## config.mk

```make
export PLATFORM = ihp-sg13g2
export DESIGN_NAME = ctrl_pipe
export DESIGN_NICKNAME = d
export VERILOG_FILES = /design/src/rtl/ctrl_pkg.sv /design/src/rtl/ctrl_decode.sv /design/src/rtl/ctrl_pipe.sv
export SDC_FILE = /design/constraint.sdc
export NUM_CORES = 1
export LEC_CHECK = 0
export CAP_MARGIN = 25
export CORE_ASPECT_RATIO = 0.5
export CORE_MARGIN = 35
export CORE_UTILIZATION = 30
export CTS_BUF_LIST = sg13g2_buf_8 sg13g2_buf_16
export CTS_CLUSTER_SIZE = 4
export DETAILED_ROUTE_END_ITERATION = 8
export DONT_BUFFER_PORTS = 1
export GPL_TIMING_DRIVEN = 0
export PLACE_DENSITY_LB_ADDON = 0.12
export SLEW_MARGIN = 25
export SYNTH_ARGS = -nofsm -noshare
export SYNTH_HDL_FRONTEND = slang
export SYNTH_SLANG_ARGS = --single-unit
```

## constraint.sdc

```tcl
create_clock -name clock -period 1.4 [get_ports clock]
set_input_delay 0.14 -clock clock [delete_from_list [all_inputs] [get_ports clock]]
set_output_delay 0.14 -clock clock [all_outputs]
set_load 0.02 [all_outputs]
```

## src/rtl/ctrl_pkg.sv

```systemverilog
// ctrl_pkg: opcode/aluop encodings, control bundle layout and mult/div FSM states
// shared by the ctrl_pipe control unit.
package ctrl_pkg;
    localparam int CTRL_W = 14;
    localparam int C_RWE = 0, C_DMWE = 1, C_ALUINB = 2, C_RI = 3, C_LW = 4, C_JAL = 5, C_BNE = 6;
    localparam int C_BLT = 7, C_BEX = 8, C_J = 9, C_JR = 10, C_SETX = 11, C_MUL = 12, C_DIV = 13;
    localparam logic [4:0] OP_R = 5'b00000, OP_J = 5'b00001, OP_BNE = 5'b00010, OP_JAL = 5'b00011;
    localparam logic [4:0] OP_JR = 5'b00100, OP_ADDI = 5'b00101, OP_BLT = 5'b00110, OP_SW = 5'b00111;
    localparam logic [4:0] OP_LW = 5'b01000, OP_SETX = 5'b10101, OP_BEX = 5'b10110;
    localparam logic [4:0] ALU_MUL = 5'b00110, ALU_DIV = 5'b00111;
    typedef enum logic {MD_IDLE = 1'b0, MD_WAIT = 1'b1} md_state_e;
endpackage

```

## src/rtl/ctrl_decode.sv

```systemverilog
// ctrl_decode: combinational map from a D-stage instruction to its control bundle,
// destination register and one-hot register read set (r0 never set).
module ctrl_decode
    import ctrl_pkg::*;
#(
    parameter int OPCODE_W   = 5,
    parameter int REG_W      = 5,
    parameter int HAS_MULDIV = 1
) (
    input  logic [31:0]         insn_i,
    output logic [CTRL_W-1:0]   ctrl_o,
    output logic [REG_W-1:0]    rd_o,
    output logic [2**REG_W-1:0] rmask_o
);
    logic [OPCODE_W-1:0] op;
    logic [REG_W-1:0] f_rd, f_rs, f_rt;
    logic use_rs, use_rt, use_rd, use_r30;
    logic unused_bits;

    assign op          = insn_i[31 -: OPCODE_W];
    assign f_rd        = insn_i[26 -: REG_W];
    assign f_rs        = insn_i[21 -: REG_W];
    assign f_rt        = insn_i[16 -: REG_W];
    assign unused_bits = ^{insn_i[11:7], insn_i[1:0]};

    always_comb begin
        ctrl_o = '0;
        {use_rs, use_rt, use_rd, use_r30} = '0;
        case (op)
            OP_R: begin
                ctrl_o[C_RWE] = 1'b1;
                ctrl_o[C_MUL] = (HAS_MULDIV != 0) && (insn_i[6:2] == ALU_MUL);
                ctrl_o[C_DIV] = (HAS_MULDIV != 0) && (insn_i[6:2] == ALU_DIV);
                {use_rs, use_rt} = 2'b11;
            end
            OP_ADDI: begin
                {ctrl_o[C_RWE], ctrl_o[C_ALUINB], ctrl_o[C_RI]} = 3'b111;
                use_rs = 1'b1;
            end
            OP_SW: begin
                {ctrl_o[C_DMWE], ctrl_o[C_ALUINB], ctrl_o[C_RI]} = 3'b111;
                {use_rs, use_rd} = 2'b11;
            end
            OP_LW: begin
                {ctrl_o[C_RWE], ctrl_o[C_ALUINB], ctrl_o[C_RI], ctrl_o[C_LW]} = 4'b1111;
                use_rs = 1'b1;
            end
            OP_J:    ctrl_o[C_J] = 1'b1;
            OP_BNE:  begin ctrl_o[C_BNE] = 1'b1; {use_rs, use_rd} = 2'b11; end
            OP_BLT:  begin ctrl_o[C_BLT] = 1'b1; {use_rs, use_rd} = 2'b11; end
            OP_JAL:  {ctrl_o[C_RWE], ctrl_o[C_JAL]} = 2'b11;
            OP_JR:   begin ctrl_o[C_JR] = 1'b1; use_rd = 1'b1; end
            OP_SETX: {ctrl_o[C_RWE], ctrl_o[C_SETX]} = 2'b11;
            OP_BEX:  begin ctrl_o[C_BEX] = 1'b1; use_r30 = 1'b1; end
            default: ctrl_o = '0;
        endcase
        rd_o = ctrl_o[C_JAL] ? REG_W'(31) : ctrl_o[C_SETX] ? REG_W'(30) : (|ctrl_o) ? f_rd : '0;
        rmask_o = '0;
        if (use_rs) rmask_o[f_rs] = 1'b1;
        if (use_rt) rmask_o[f_rt] = 1'b1;
        if (use_rd) rmask_o[f_rd] = 1'b1;
        if (use_r30) rmask_o[30] = 1'b1;
        rmask_o[0] = 1'b0;
    end
endmodule

```

## src/rtl/ctrl_pipe.sv

```systemverilog
// ctrl_pipe: carries decoded control bundles through the X/M/W stage registers and
// generates load-use stalls, taken-branch flushes and the mult/div start/wait handshake.
module ctrl_pipe
    import ctrl_pkg::*;
#(
    parameter int OPCODE_W   = 5,
    parameter int REG_W      = 5,
    parameter int HAS_MULDIV = 1
) (
    input  logic              clock,
    input  logic              reset,
    input  logic              d_valid,
    input  logic [31:0]       d_insn,
    input  logic              x_taken,
    input  logic              md_ready,
    output logic              d_stall,
    output logic              d_flush,
    output logic              md_start,
    output logic [CTRL_W-1:0] x_ctrl,
    output logic [CTRL_W-1:0] m_ctrl,
    output logic [CTRL_W-1:0] w_ctrl,
    output logic [REG_W-1:0]  x_rd,
    output logic [REG_W-1:0]  m_rd,
    output logic [REG_W-1:0]  w_rd,
    output logic              w_we
);
    logic [CTRL_W-1:0] dec_ctrl, x_ctrl_q, x_ctrl_d, m_ctrl_q, m_ctrl_d, w_ctrl_q;
    logic [REG_W-1:0] dec_rd, x_rd_q, x_rd_d, m_rd_q, m_rd_d, w_rd_q;
    logic [2**REG_W-1:0] dec_rmask;
    logic x_v_q, x_v_d, m_v_q, m_v_d, w_v_q;
    md_state_e md_q, md_d;
    logic d_ok, flush, md_x, md_hold, md_done, x_hold, load_use, take_d;

    ctrl_decode #(.OPCODE_W(OPCODE_W), .REG_W(REG_W), .HAS_MULDIV(HAS_MULDIV)) u_dec (
        .insn_i (d_insn),
        .ctrl_o (dec_ctrl),
        .rd_o   (dec_rd),
        .rmask_o(dec_rmask)
    );

    // x_hold: X keeps the mul/div; when md_ready closes the wait, X drains to M and
    // takes a bubble because D is still held that cycle.
    always_comb begin
        d_ok     = d_valid && |dec_ctrl;
        flush    = reset && x_taken;
        md_x     = x_v_q && (x_ctrl_q[C_MUL] || x_ctrl_q[C_DIV]);
        md_start = !flush && md_q == MD_IDLE && md_x;
        md_hold  = !flush && (md_start || md_q == MD_WAIT);
        md_done  = md_q == MD_WAIT && md_ready;
        x_hold   = md_hold && !md_done;
        load_use = x_v_q && x_ctrl_q[C_LW] && x_rd_q != '0 && d_ok && dec_rmask[x_rd_q];
        take_d   = !(flush || md_hold || load_use);
        d_stall  = !flush && (md_hold || load_use);
        d_flush  = flush;
        md_d     = HAS_MULDIV == 0 ? MD_IDLE : md_start ? MD_WAIT : md_done ? MD_IDLE : md_q;
        x_v_d    = x_hold ? x_v_q : take_d && d_ok;
        x_ctrl_d = x_hold ? x_ctrl_q : take_d && d_ok ? dec_ctrl : '0;
        x_rd_d   = x_hold ? x_rd_q : take_d && d_ok ? dec_rd : '0;
        m_v_d    = !x_hold && x_v_q;
        m_ctrl_d = x_hold ? '0 : x_ctrl_q;
        m_rd_d   = x_hold ? '0 : x_rd_q;
    end

    always_ff @(posedge clock or negedge reset) begin
        if (!reset) begin
            md_q <= MD_IDLE;
            {x_v_q, x_ctrl_q, x_rd_q, m_v_q, m_ctrl_q, m_rd_q, w_v_q, w_ctrl_q, w_rd_q} <= '0;
        end else begin
            md_q <= md_d;
            {x_v_q, x_ctrl_q, x_rd_q} <= {x_v_d, x_ctrl_d, x_rd_d};
            {m_v_q, m_ctrl_q, m_rd_q} <= {m_v_d, m_ctrl_d, m_rd_d};
            {w_v_q, w_ctrl_q, w_rd_q} <= {m_v_q, m_ctrl_q, m_rd_q};
        end
    end

    assign x_ctrl = x_ctrl_q;
    assign m_ctrl = m_ctrl_q;
    assign w_ctrl = w_ctrl_q;
    assign x_rd   = x_rd_q;
    assign m_rd   = m_rd_q;
    assign w_rd   = w_rd_q;
    assign w_we   = w_v_q && w_ctrl_q[C_RWE] && w_rd_q != '0;
endmodule

```

**Yosys cells after proc, flatten, opt, wreduce, memory -nomap -nowiden**

Index checks and enable logic that the tools add are counted.

- Register bits: 61
- Bits of input ports: 37
- Output and inout bits: 61
- Word-level logic and storage cells: 106

- Order comparisons: 7
- Equal/unequal tests: 12
- Mux-type cells: 36
- Bitwise gates (word level): 3
- Reductions and logical operators: 38

Operators with widths:

| cell | count |
|---|---|
| $mux W32 | 3 |
| $or A32 B32 Y32 | 2 |
| $eq A5 B3 Y1 const B | 6 |
| $mux W14 | 2 |
| $mux W5 | 5 |
| $lt A5 B6 Y1 const B | 4 |
| $logic_and A1 B1 Y1 | 20 |
| $mux W1 | 20 |
| $demux W1 S5 | 3 |
| $ge A5 B1 Y1 const B | 3 |
| $reduce_or A14 Y1 | 1 |
| $eq A5 B2 Y1 const B | 2 |
| $eq A5 B5 Y1 const B | 2 |
| $reduce_bool A5 Y1 | 2 |
| $reduce_or A6 Y1 | 1 |
| $bmux W1 S5 | 1 |
| $eq A5 B1 Y1 const B | 1 |
| $eq A5 B4 Y1 const B | 1 |
| $logic_not A5 Y1 | 1 |
| $logic_or A1 B1 Y1 | 5 |
| $reduce_or A5 Y1 | 1 |
| $logic_not A1 Y1 | 4 |
| $mux W2 | 2 |
| $reduce_or A4 Y1 | 1 |
| 3 further kinds | 3 |

**Longest topological paths before layout**

Gate-level depths: netlist (run 1).

- Depth in word-level cells: 17
- Depth in mapped cells: 11
- Depth with buffers taken out: 8

**Cells and area by module**

From an unflattened synthesis (run 1), not the netlist that was laid out.

- Cells, all modules: 473
- Area total of the unflattened synthesis: 7378.6 um^2

Modules (own cells, without submodules):

| module | times used | cells each | area an instance (um^2) | sequential area each (um^2) |
|---|---|---|---|---|
| ctrl_pipe | 1 | 204 | 4530.5 | 2988.3 |
| ctrl_decode | 1 | 269 | 2848.1 | 0.0 |

**Least setup slack after synthesis (run 1)**

Ideal clock, no wire load.

- Path type: register -> register
- Start point: register x_rd_q[0] (netlist: x_rd[0])
- End point: register x_ctrl_q[0] (netlist: x_ctrl[0])
- Library setup time: 0.122 ns
- Arrival: 1.549 ns
- Data required time: 1.278 ns
- Slack: -0.272 ns
- Cell stages (with the launch flop): 11
- Path buffers: 2
- Period minus slack after synthesis: 1.672 ns
- Cell sequence: dfrbpq_1 -> buf_16 -> xnor2_1 -> nand4_1 -> a221oi_1 -> or4_1 -> o21ai_1 -> or4_1 -> o21ai_1 -> buf_4 -> o21ai_1

- Word-level cells in the longest chain between the ends: 8
- Elaborated cells between the ends (all ways): 10
- Classes of those cells: mux: 3; reduce/logical: 7

Ends and longest elaborated chain:

| element | RTL line | source |
|---|---|---|
| from (decl) | ctrl_pipe.sv:28 | `logic [REG_W-1:0] dec_rd, x_rd_q, x_rd_d, m_rd_q, m_rd_d, w_rd_q;` |
| from (signal assigned) | ctrl_pipe.sv:70 | `{x_v_q, x_ctrl_q, x_rd_q} <= {x_v_d, x_ctrl_d, x_rd_d};` |
| branches (longest 3 deep; another with $bmux W1 S5) | n/a |  |
| $logic_and A1 B1 Y1 * | ctrl_pipe.sv:51 | `load_use = x_v_q && x_ctrl_q[C_LW] && x_rd_q != '0 && d_ok && dec_rmask[x_rd_q];` |
| $logic_or A1 B1 Y1 * | ctrl_pipe.sv:52 | `take_d = !(flush \|\| md_hold \|\| load_use);` |
| $logic_not A1 Y1 * | ctrl_pipe.sv:52 |  |
| $logic_and A1 B1 Y1 * | ctrl_pipe.sv:57 | `x_ctrl_d = x_hold ? x_ctrl_q : take_d && d_ok ? dec_ctrl : '0;` |
| $mux W14 * | ctrl_pipe.sv:57 |  |
| to (signal assigned) | ctrl_pipe.sv:70 |  |
| to (decl) | ctrl_pipe.sv:27 | `logic [CTRL_W-1:0] dec_ctrl, x_ctrl_q, x_ctrl_d, m_ctrl_q, m_ctrl_d, w_ctrl_q;` |

Mark *: on every way between the ends. The select of a mux whose other input is x is not followed.
A chain may end at the register's enable or synchronous reset.

**Final worst setup path (run 1)**

- Start point: register x_rd_q[0] (netlist: x_rd[0])
- End point: output port d_stall

- Word-level cells in the longest chain between the ends: 6
- Elaborated cells between the ends (all ways): 8
- Classes of those cells: mux: 2; reduce/logical: 6

Ends and longest elaborated chain:

| element | RTL line | source |
|---|---|---|
| branches (longest 3 deep; another with $bmux W1 S5) | n/a |  |
| $logic_and A1 B1 Y1 * | ctrl_pipe.sv:51 |  |
| $logic_or A1 B1 Y1 * | ctrl_pipe.sv:53 | `d_stall = !flush && (md_hold \|\| load_use);` |
| $logic_and A1 B1 Y1 * | ctrl_pipe.sv:53 |  |
| to (decl) | ctrl_pipe.sv:16 | `output logic d_stall,` |

Marked as above.

==> metrics, run 1 <==
status=finished with violations; peak supply drop=4.58 mV; initial antenna violation count=0; #FFs+latches synth=58; combinational family with the most area after synthesis=simple AND/OR/NAND/NOR gates; area of the die=43400 um2; Yosys top cell by area=dfrbpq_1; HPWL after detailed placement=roughly 13 mm; vias in the first global route=2779; startpoint types=register; xor and xnor fraction of the mapped netlist area=1.58%; relative slew slack=84.1%; WL final=16.3 mm; worst slew pin tran=0.398 ns; proportion of layout cells with a drive suffix above 1=about an eighth; fin crit share=147%; CP arrival=approximately 1.9 ns; CTS Sinks=58; worst r2r src=x_rd[0]; pin count of the biggest net entering global routing=28; core box area=17400 um2; Residual DRC=0; top cell type's share of synthesized area=just over 50%; Avg Inst Size Synth=16.1 um2; CTS tree=built; hold_ws=between 0.02 and 0.025 ns; routed vias/inst=between 7 and 8; setup ws final=-0.651 ns; delay-heaviest family, CP=simple AND/OR/NAND/NOR gates; MaxCap Viol Count=0; Worst setup EP type=output port; failing checks=fanout limit, setup timing; post-synthesis compound-gate area fraction=12.2%; DR pass1 iterations=4; Pins Over Slew Limit=0; port bufs=0; max-fanout violation count=1; CTS clk-pin slew, worst paths=0.03 ns; grt Metal4 use=0.0288%; Power Density=709 nW/um2; post-synthesis cell area=5520 um2; H-tree levels=4; R2R Setup Slk=-0.55 ns; worst path cell trace=buf_16, xnor2_1, nand3_1, nor4_2, nor4_1, a21o_1, or4_1, o21ai_1, and2_2; post-synth net total=379; worst min path class=in -> reg; global-route layer with the greatest usage=Metal2; LEAKAGE=0.700 uW; multiplexer share of the synthesized area=0%; Levels on crit path=9; Hold Path Depth=2; synthesis-to-layout area growth=23.7%; Initial Utilization=31.8%; sequential fraction of the synthesis area=51.5%; Final Hold Vio Count=0; unrepaired setup endpoints after global routing=yes; global route overflow=0; drt wl/cell=40.3 um; highest clock rate=roughly 490 MHz; cts bufs inserted=17; worst-path fanout max=5; skew final=0.0131 ns; NumNets Final=437; RD Place Congestion=around 0.5; Cells after Synth=342; Tmin final=roughly 2.1 ns; Die H=166 um; CP Buf/Inv Count=1; Hold EP=x_ctrl[9]; # diodes=0; root buf cell=buf_8; Max Root-Sink Buffers=2; Metal2 usage=11.8%; simple logic cell fraction of the synthesized area=29.6%; hold_sp=d_insn[27]; Vias=2863; DR iter-0 viols=168; ranking of synthesized cells by area=dfrbpq_1 51%, o21ai_1 6.1%, nand2_1 5.5%; Final Setup Violations=17; GRT Metal3 Usage=under 10%; Routed Antenna Nets=0; utilization after layout=39.3%; Die X=around 260 um; critical path class=reg -> out; Tap Cells=0; first-pass GRT wire length=22.8 mm; Placement Rows=24; GRT Overall Usage=4.74%; R2R Path End=x_rd[0]; Req. time, crit path=1.26 ns; I/O Pins=98; r2r worst-path depth=12; Worst path max stage delay=~0.25 ns; slowest CP cell=or4_1; synth warn=1; distinct cell type count after synthesis=30; Clock Latency Late Sink=0.29 ns
==> final cells by class <==
class                      instances  area (um2)
clock inverter                     6        32.7
clock buffer                      17         749
multi-input combinational        251        2450
fill                            1094       10600
inverter                          17        94.3
sequential                        58        2850
buffer                            16         209
timing repair buffer              39         439
==> state kept, by name, summed over array words and instances (netlist names) <==
register  cells
m_ctrl       13
m_rd          5
m_v_q         1
md_q          1
w_ctrl       13
w_rd          5
w_v_q         1
x_ctrl       13
x_rd          5
x_v_q         1
==> worst register-to-register path, stage delays in order (launching register included) <==
cell and delay [ns]:
dfrbpq_2 0.24, buf_16 0.10, xnor2_1 0.18, nand3_1 0.20, nor4_2 0.20, nor4_1 0.08, a21o_1 0.11, or4_1 0.25
buf_1 0.09, o21ai_1 0.09, buf_4 0.14, buf_16 0.08, o21ai_1 0.06
==> worst max path at each step <==
stage	startpoint	end
2_1_floorplan	x_rd[0]	x_rd[0]
3_3_place_gp	x_rd[0]	x_rd[0]
3_5_place_dp	x_rd[0]	x_rd[0]
4_1_cts	x_rd[0]	d_stall
5_1_grt	x_rd[0]	d_stall
6_report	x_rd[0]	d_stall
==> cell families after synthesis <==
logic type	Yosys count
DFF	58
xor gates and xnor gates	6
and+or+nand+nor	178
buffers and inverters	33
AOI/OAI and AO/OA	67
==> stage by stage <==
stage                     setup TNS, ns  area [um2]  instances  setup WS (ns)  power (uW)
after floorplan                   -2.09        5540        342         -0.163        2420
after global placement            -7.41        5540        342         -0.462        2460
after detailed placement         -16.06        5630        355         -0.919        2470
after CTS                         -7.89        6710        393         -0.619        4860
after global routing             -10.88        6820        404         -0.766        4960
final                             -8.70        6820        404         -0.651        4840
==> where the power goes <==
part | switching (uW) | internal [uW]
Combinational | 130 | 83.4
Sequential | 22.5 | 2270
Clock | 616 | 1720
==> routing by layer <==
layer	vias to the layer above	wire length, um
Metal1	1380	-
Metal2	1390	8640
Metal3	91	7130
Metal4	2	504
Metal5	-	4
==> synthesized netlist by cell type (all sizes together) <==
master,instances
dfrbpq,58
nand2,42
o21ai,37
nor2b,27
nor2,19
inv,17
nor3,17
buf,16
a21oi,13
nand3,13
nand4,13
nor4,13
a221oi,9
nand2b,9
and2,8
a22oi,7
xnor2,6
and3,5
or4,5
nand3b,3
or3,2
a21o,1
and4,1
or2,1
==> cell usage in the layout (no fill, tap or decap), types with 4 or more instances in the layout <==
cell type,netlist,final
inv_1,17,22
a21oi_1,13,13
nand2_1,42,41
nand4_1,13,13
buf_2,4,10
nor4_2,0,4
nor3_1,17,16
a221oi_1,9,9
nor2_1,17,17
nand2b_1,9,9
a22oi_1,7,7
buf_8,1,4
xnor2_1,6,6
dlygate4sd3_1,0,5
dfrbpq_1,58,54
or4_1,5,5
and2_1,8,7
buf_16,1,19
nor4_1,13,9
o21ai_1,37,37
dfrbpq_2,0,4
nand3_1,13,13
and3_1,5,5
buf_1,8,31
nor2b_1,26,25
==> repair_timing <==
item                                   CTS  global route
endpoints found under the hold margin   10             0
resized for setup                       23             4
pin swaps                               12             8
setup buffers                           10             5
hold buffers                             5             0
setup endpoints to repair               34            32
Note: power is estimated with default switching activity, not from simulation.
==> run 2: changes to the inputs <==
--- a/config.mk
+++ b/config.mk
@@ -14,8 +14,10 @@
 export DETAILED_ROUTE_END_ITERATION = 8
 export DONT_BUFFER_PORTS = 1
 export GPL_TIMING_DRIVEN = 0
+export MAX_ROUTING_LAYER = Metal4
 export PLACE_DENSITY_LB_ADDON = 0.12
 export SLEW_MARGIN = 25
 export SYNTH_ARGS = -nofsm -noshare
 export SYNTH_HDL_FRONTEND = slang
+export SYNTH_HIERARCHICAL = 1
 export SYNTH_SLANG_ARGS = --single-unit
==> run 2 against run 1 <==
Against the previous run: the flow finishes with violations (hold timing, fanout limit, setup timing); combinational power grew 74%; register-to-register slack improved by 0.18 ns; flip-flop and latch count is 3 higher; design area up 31%; core utilization shrank 1.2 points; critical endpoint unchanged; highest routed layer is now Metal4.
==> metrics, run 2 <==
CTS Sinks=61 (+5.2%); Gate power share=7.3% (+2.9 points); CTS tree=built; #FFs+latches synth=61 (+5.2%); distinct cell type count after synthesis=35 (+17%); r2r worst-path depth=10 (-2); peak supply drop=12.9 mV (+180%); NumNets Final=581 (+33%); Clk pwr share=45.3% (-2.9 points); Die X=292 um (+11%); slowest CP cell=nor2b_2; fin crit share=136% (-11 points); Avg Inst Size Synth=15.6 um2 (-3.3%); R2R Path End=x_ctrl[13]; Pint=4280 uW (+5.2%); post-synth net total=510 (+35%); Tap Cells=0 (unchanged); hold_ws=-0.0377 ns (-0.0624 ns); Die H=181 um (+9.0%); root buf cell=buf_8; I/O Pins=98 (unchanged); LEAKAGE=0.961 uW (+37%); Residual DRC=0 (unchanged); Final Setup Violations=21 (+4); core box area=23500 um2 (+35%); MaxCap Viol Count=0 (unchanged); cts bufs inserted=17 (unchanged); status=finished with violations; Switching Fraction=16.4% (+0.55 points); Max Root-Sink Buffers=2 (unchanged); Req. time, crit path=1.26 ns (about the same); Pins Over Slew Limit=0 (unchanged); initial antenna violation count=0 (unchanged); most frequent cells in the layout=59 x dfrbpq_1, 57 x nand2_1, 48 x buf_1; # diodes=0 (unchanged); Routed Antenna Nets=0 (unchanged); WL final=20.2 mm (+24%); worst path cell trace=buf_16, mux2_1, mux2_2, buf_8, buf_16, buf_16, buf_8, nor4_2, or3_1, mux4_1, a22oi_1, and3_1, a221oi_1, nor2b_2; skew final=0.00424 ns (-0.00883 ns); Power Density=574 nW/um2 (-19%); Yosys top cell by area=dfrbpq_1; CTS clk-pin slew, worst paths=0.03 ns (about the same); Initial Utilization=31.4% (-0.32 points); global route overflow=0 (unchanged); setup ws final=-0.501 ns (+0.150 ns); utilization after layout=38.1% (-1.2 points); worst slew pin tran=0.400 ns (+0.00138 ns); HPWL after detailed placement=16.5 mm (+28%); Vias=3672 (+28%); CP arrival=1.76 ns (-0.15 ns); post-synthesis cell area=7380 um2 (+34%); synth cell count leaders=61 x dfrbpq_1, 57 x nand2_1, 39 x o21ai_1; highest clock rate=526 MHz (+7.9%); H-tree levels=4 (unchanged); startpoint types=primary input; unrepaired setup endpoints after global routing=yes; ranking of synthesized cells by area=dfrbpq_1 40%, nand2_1 5.6%, o21ai_1 4.8%; Worst setup EP type=output port; Seq pwr share=47.4% (about the same); pin count of the biggest net entering global routing=62 (+120%); top cell type's share of synthesized area=40.5% (-11 points); vias in the first global route=3900 (+40%); sequential fraction of the synthesis area=40.5% (-11 points); drt wl/cell=37.1 um (-7.8%); Sw Pwr=842 uW (+9.6%); synth warn=4 (+3); Final Hold Vio Count=55 (+55); failing checks=hold timing, fanout limit, setup timing; most common cell in the netlist=dfrbpq_1; worst r2r src=x_rd[1]; Tmin final=1.90 ns (-0.150 ns); routed vias/inst=6.74 (-4.9%); proportion of layout cells with a drive suffix above 1=17.6% (+4.7 points); Clock Latency Late Sink=0.29 ns (about the same); Sum Neg Setup Slack=-7.98 ns (+0.725 ns); first-pass GRT wire length=29.7 mm (+30%); Worst path max stage delay=0.20 ns (-0.05 ns); worst min path class=in -> async; GRT Overall Usage=6.81% (+2.1 points); DR pass1 iterations=4 (unchanged); synthesis-to-layout area growth=21.1%; area of the die=52800 um2 (+22%); commonest non-fill, non-tap cell in the layout=dfrbpq_1; max-fanout violation count=1 (unchanged); top_reg_cell synth=dfrbpq_1; DR iter-0 viols=147 (-13%); most used cell, CP=buf_16; Placement Rows=28 (+17%); relative slew slack=84.1% (about the same); Cells after Synth=473 (+38%); R2R Setup Slk=-0.37 ns (+0.18 ns); port bufs=0 (unchanged); critical path class=in -> out; RD Place Congestion=0.588 (+18%); worst-path fanout max=8 (+3)
==> run 2: worst max path at each step <==
stage / start / end / slack, ns / depth (start not counted)
6_report: d_insn[29] / d_stall / -0.50 / 14
5_1_grt: d_insn[29] / d_stall / -0.60 / 14
4_1_cts: d_insn[29] / d_stall / -0.59 / 14
3_5_place_dp: d_insn[29] / x_rd[1] / -1.42 / 17
3_3_place_gp: d_insn[30] / x_ctrl[7] / -0.69 / 11
2_1_floorplan: d_insn[29] / x_ctrl[0] / -0.25 / 13
==> run 2: final cells by class <==
cell class              instances  area [um2]
fillers                      1500       14500
multi-input cells             357        3940
flip-flops and latches         61        2990
clock buffers                  17         749
repair buffers                 53         639
plain buffers                  38         508
inverters                      15        83.5
clock inverters                 3        16.3
tie cells                       1        7.26
==> run 2: layer usage <==
metal | global-route usage [%] | vias up | wire length (um)
Metal5 | - | - | 0
Metal4 | 0 | 0 | 412
Metal3 | 7.67 | 78 | 8430
Metal2 | 12.6 | 1704 | 11400
Metal1 | - | 1890 | -
==> run 2: power groups by stage <==
stage | clock, uW | sequential [uW] | combinational (uW)
after CTS | 2360 | 2430 | 355
final | 2320 | 2430 | 372
after detailed placement | 0 | 2450 | 323
after global routing | 2430 | 2430 | 402
after global placement | 0 | 2450 | 303
after floorplan | 0 | 2440 | 241
==> run 2: metrics by stage <==
stage	power [uW]	hold WS [ns]	cells	instance area, um2	worst slack, ns
6_report	5130	-0.0377	545	8930	-0.501
5_1_grt	5270	0.00203	545	8930	-0.600
4_1_cts	5150	0.00838	538	8770	-0.593
3_5_place_dp	2780	0.186	504	7640	-1.42
3_3_place_gp	2760	0.184	473	7420	-0.694
2_1_floorplan	2680	0.184	473	7420	-0.253
==> run 2: kinds of logic (layout without fill, tap and decap cells) <==
group / after synthesis / after routing / share of synthesized area, %
buf+inv: 54 / 126 / 7.77
other cells: 1 / 1 / 0.0984
flops: 61 / 61 / 40.5
mux: 11 / 11 / 4.65
simple gates: 282 / 282 / 38.5
compound gates: 64 / 64 / 8.53
==> run 2: repair_timing <==
item | 4_1_cts | 5_1_grt
pin swaps | 7 | 16
endpoints found under the setup margin | 21 | 32
endpoints found under the hold margin | 3 | 4
gates resized for setup | 30 | 25
hold buffers | 2 | 1
setup buffers | 13 | 12
==> run 2: critical path, delay by kind of cell <==
| kind | cells | cell delay [ns] |
|---|---|---|
| and+or+nand+nor | 4 | 0.60 |
| buffers and inverters | 5 | 0.38 |
| muxes | 3 | 0.44 |
| AOI/OAI and AO/OA | 2 | 0.20 |
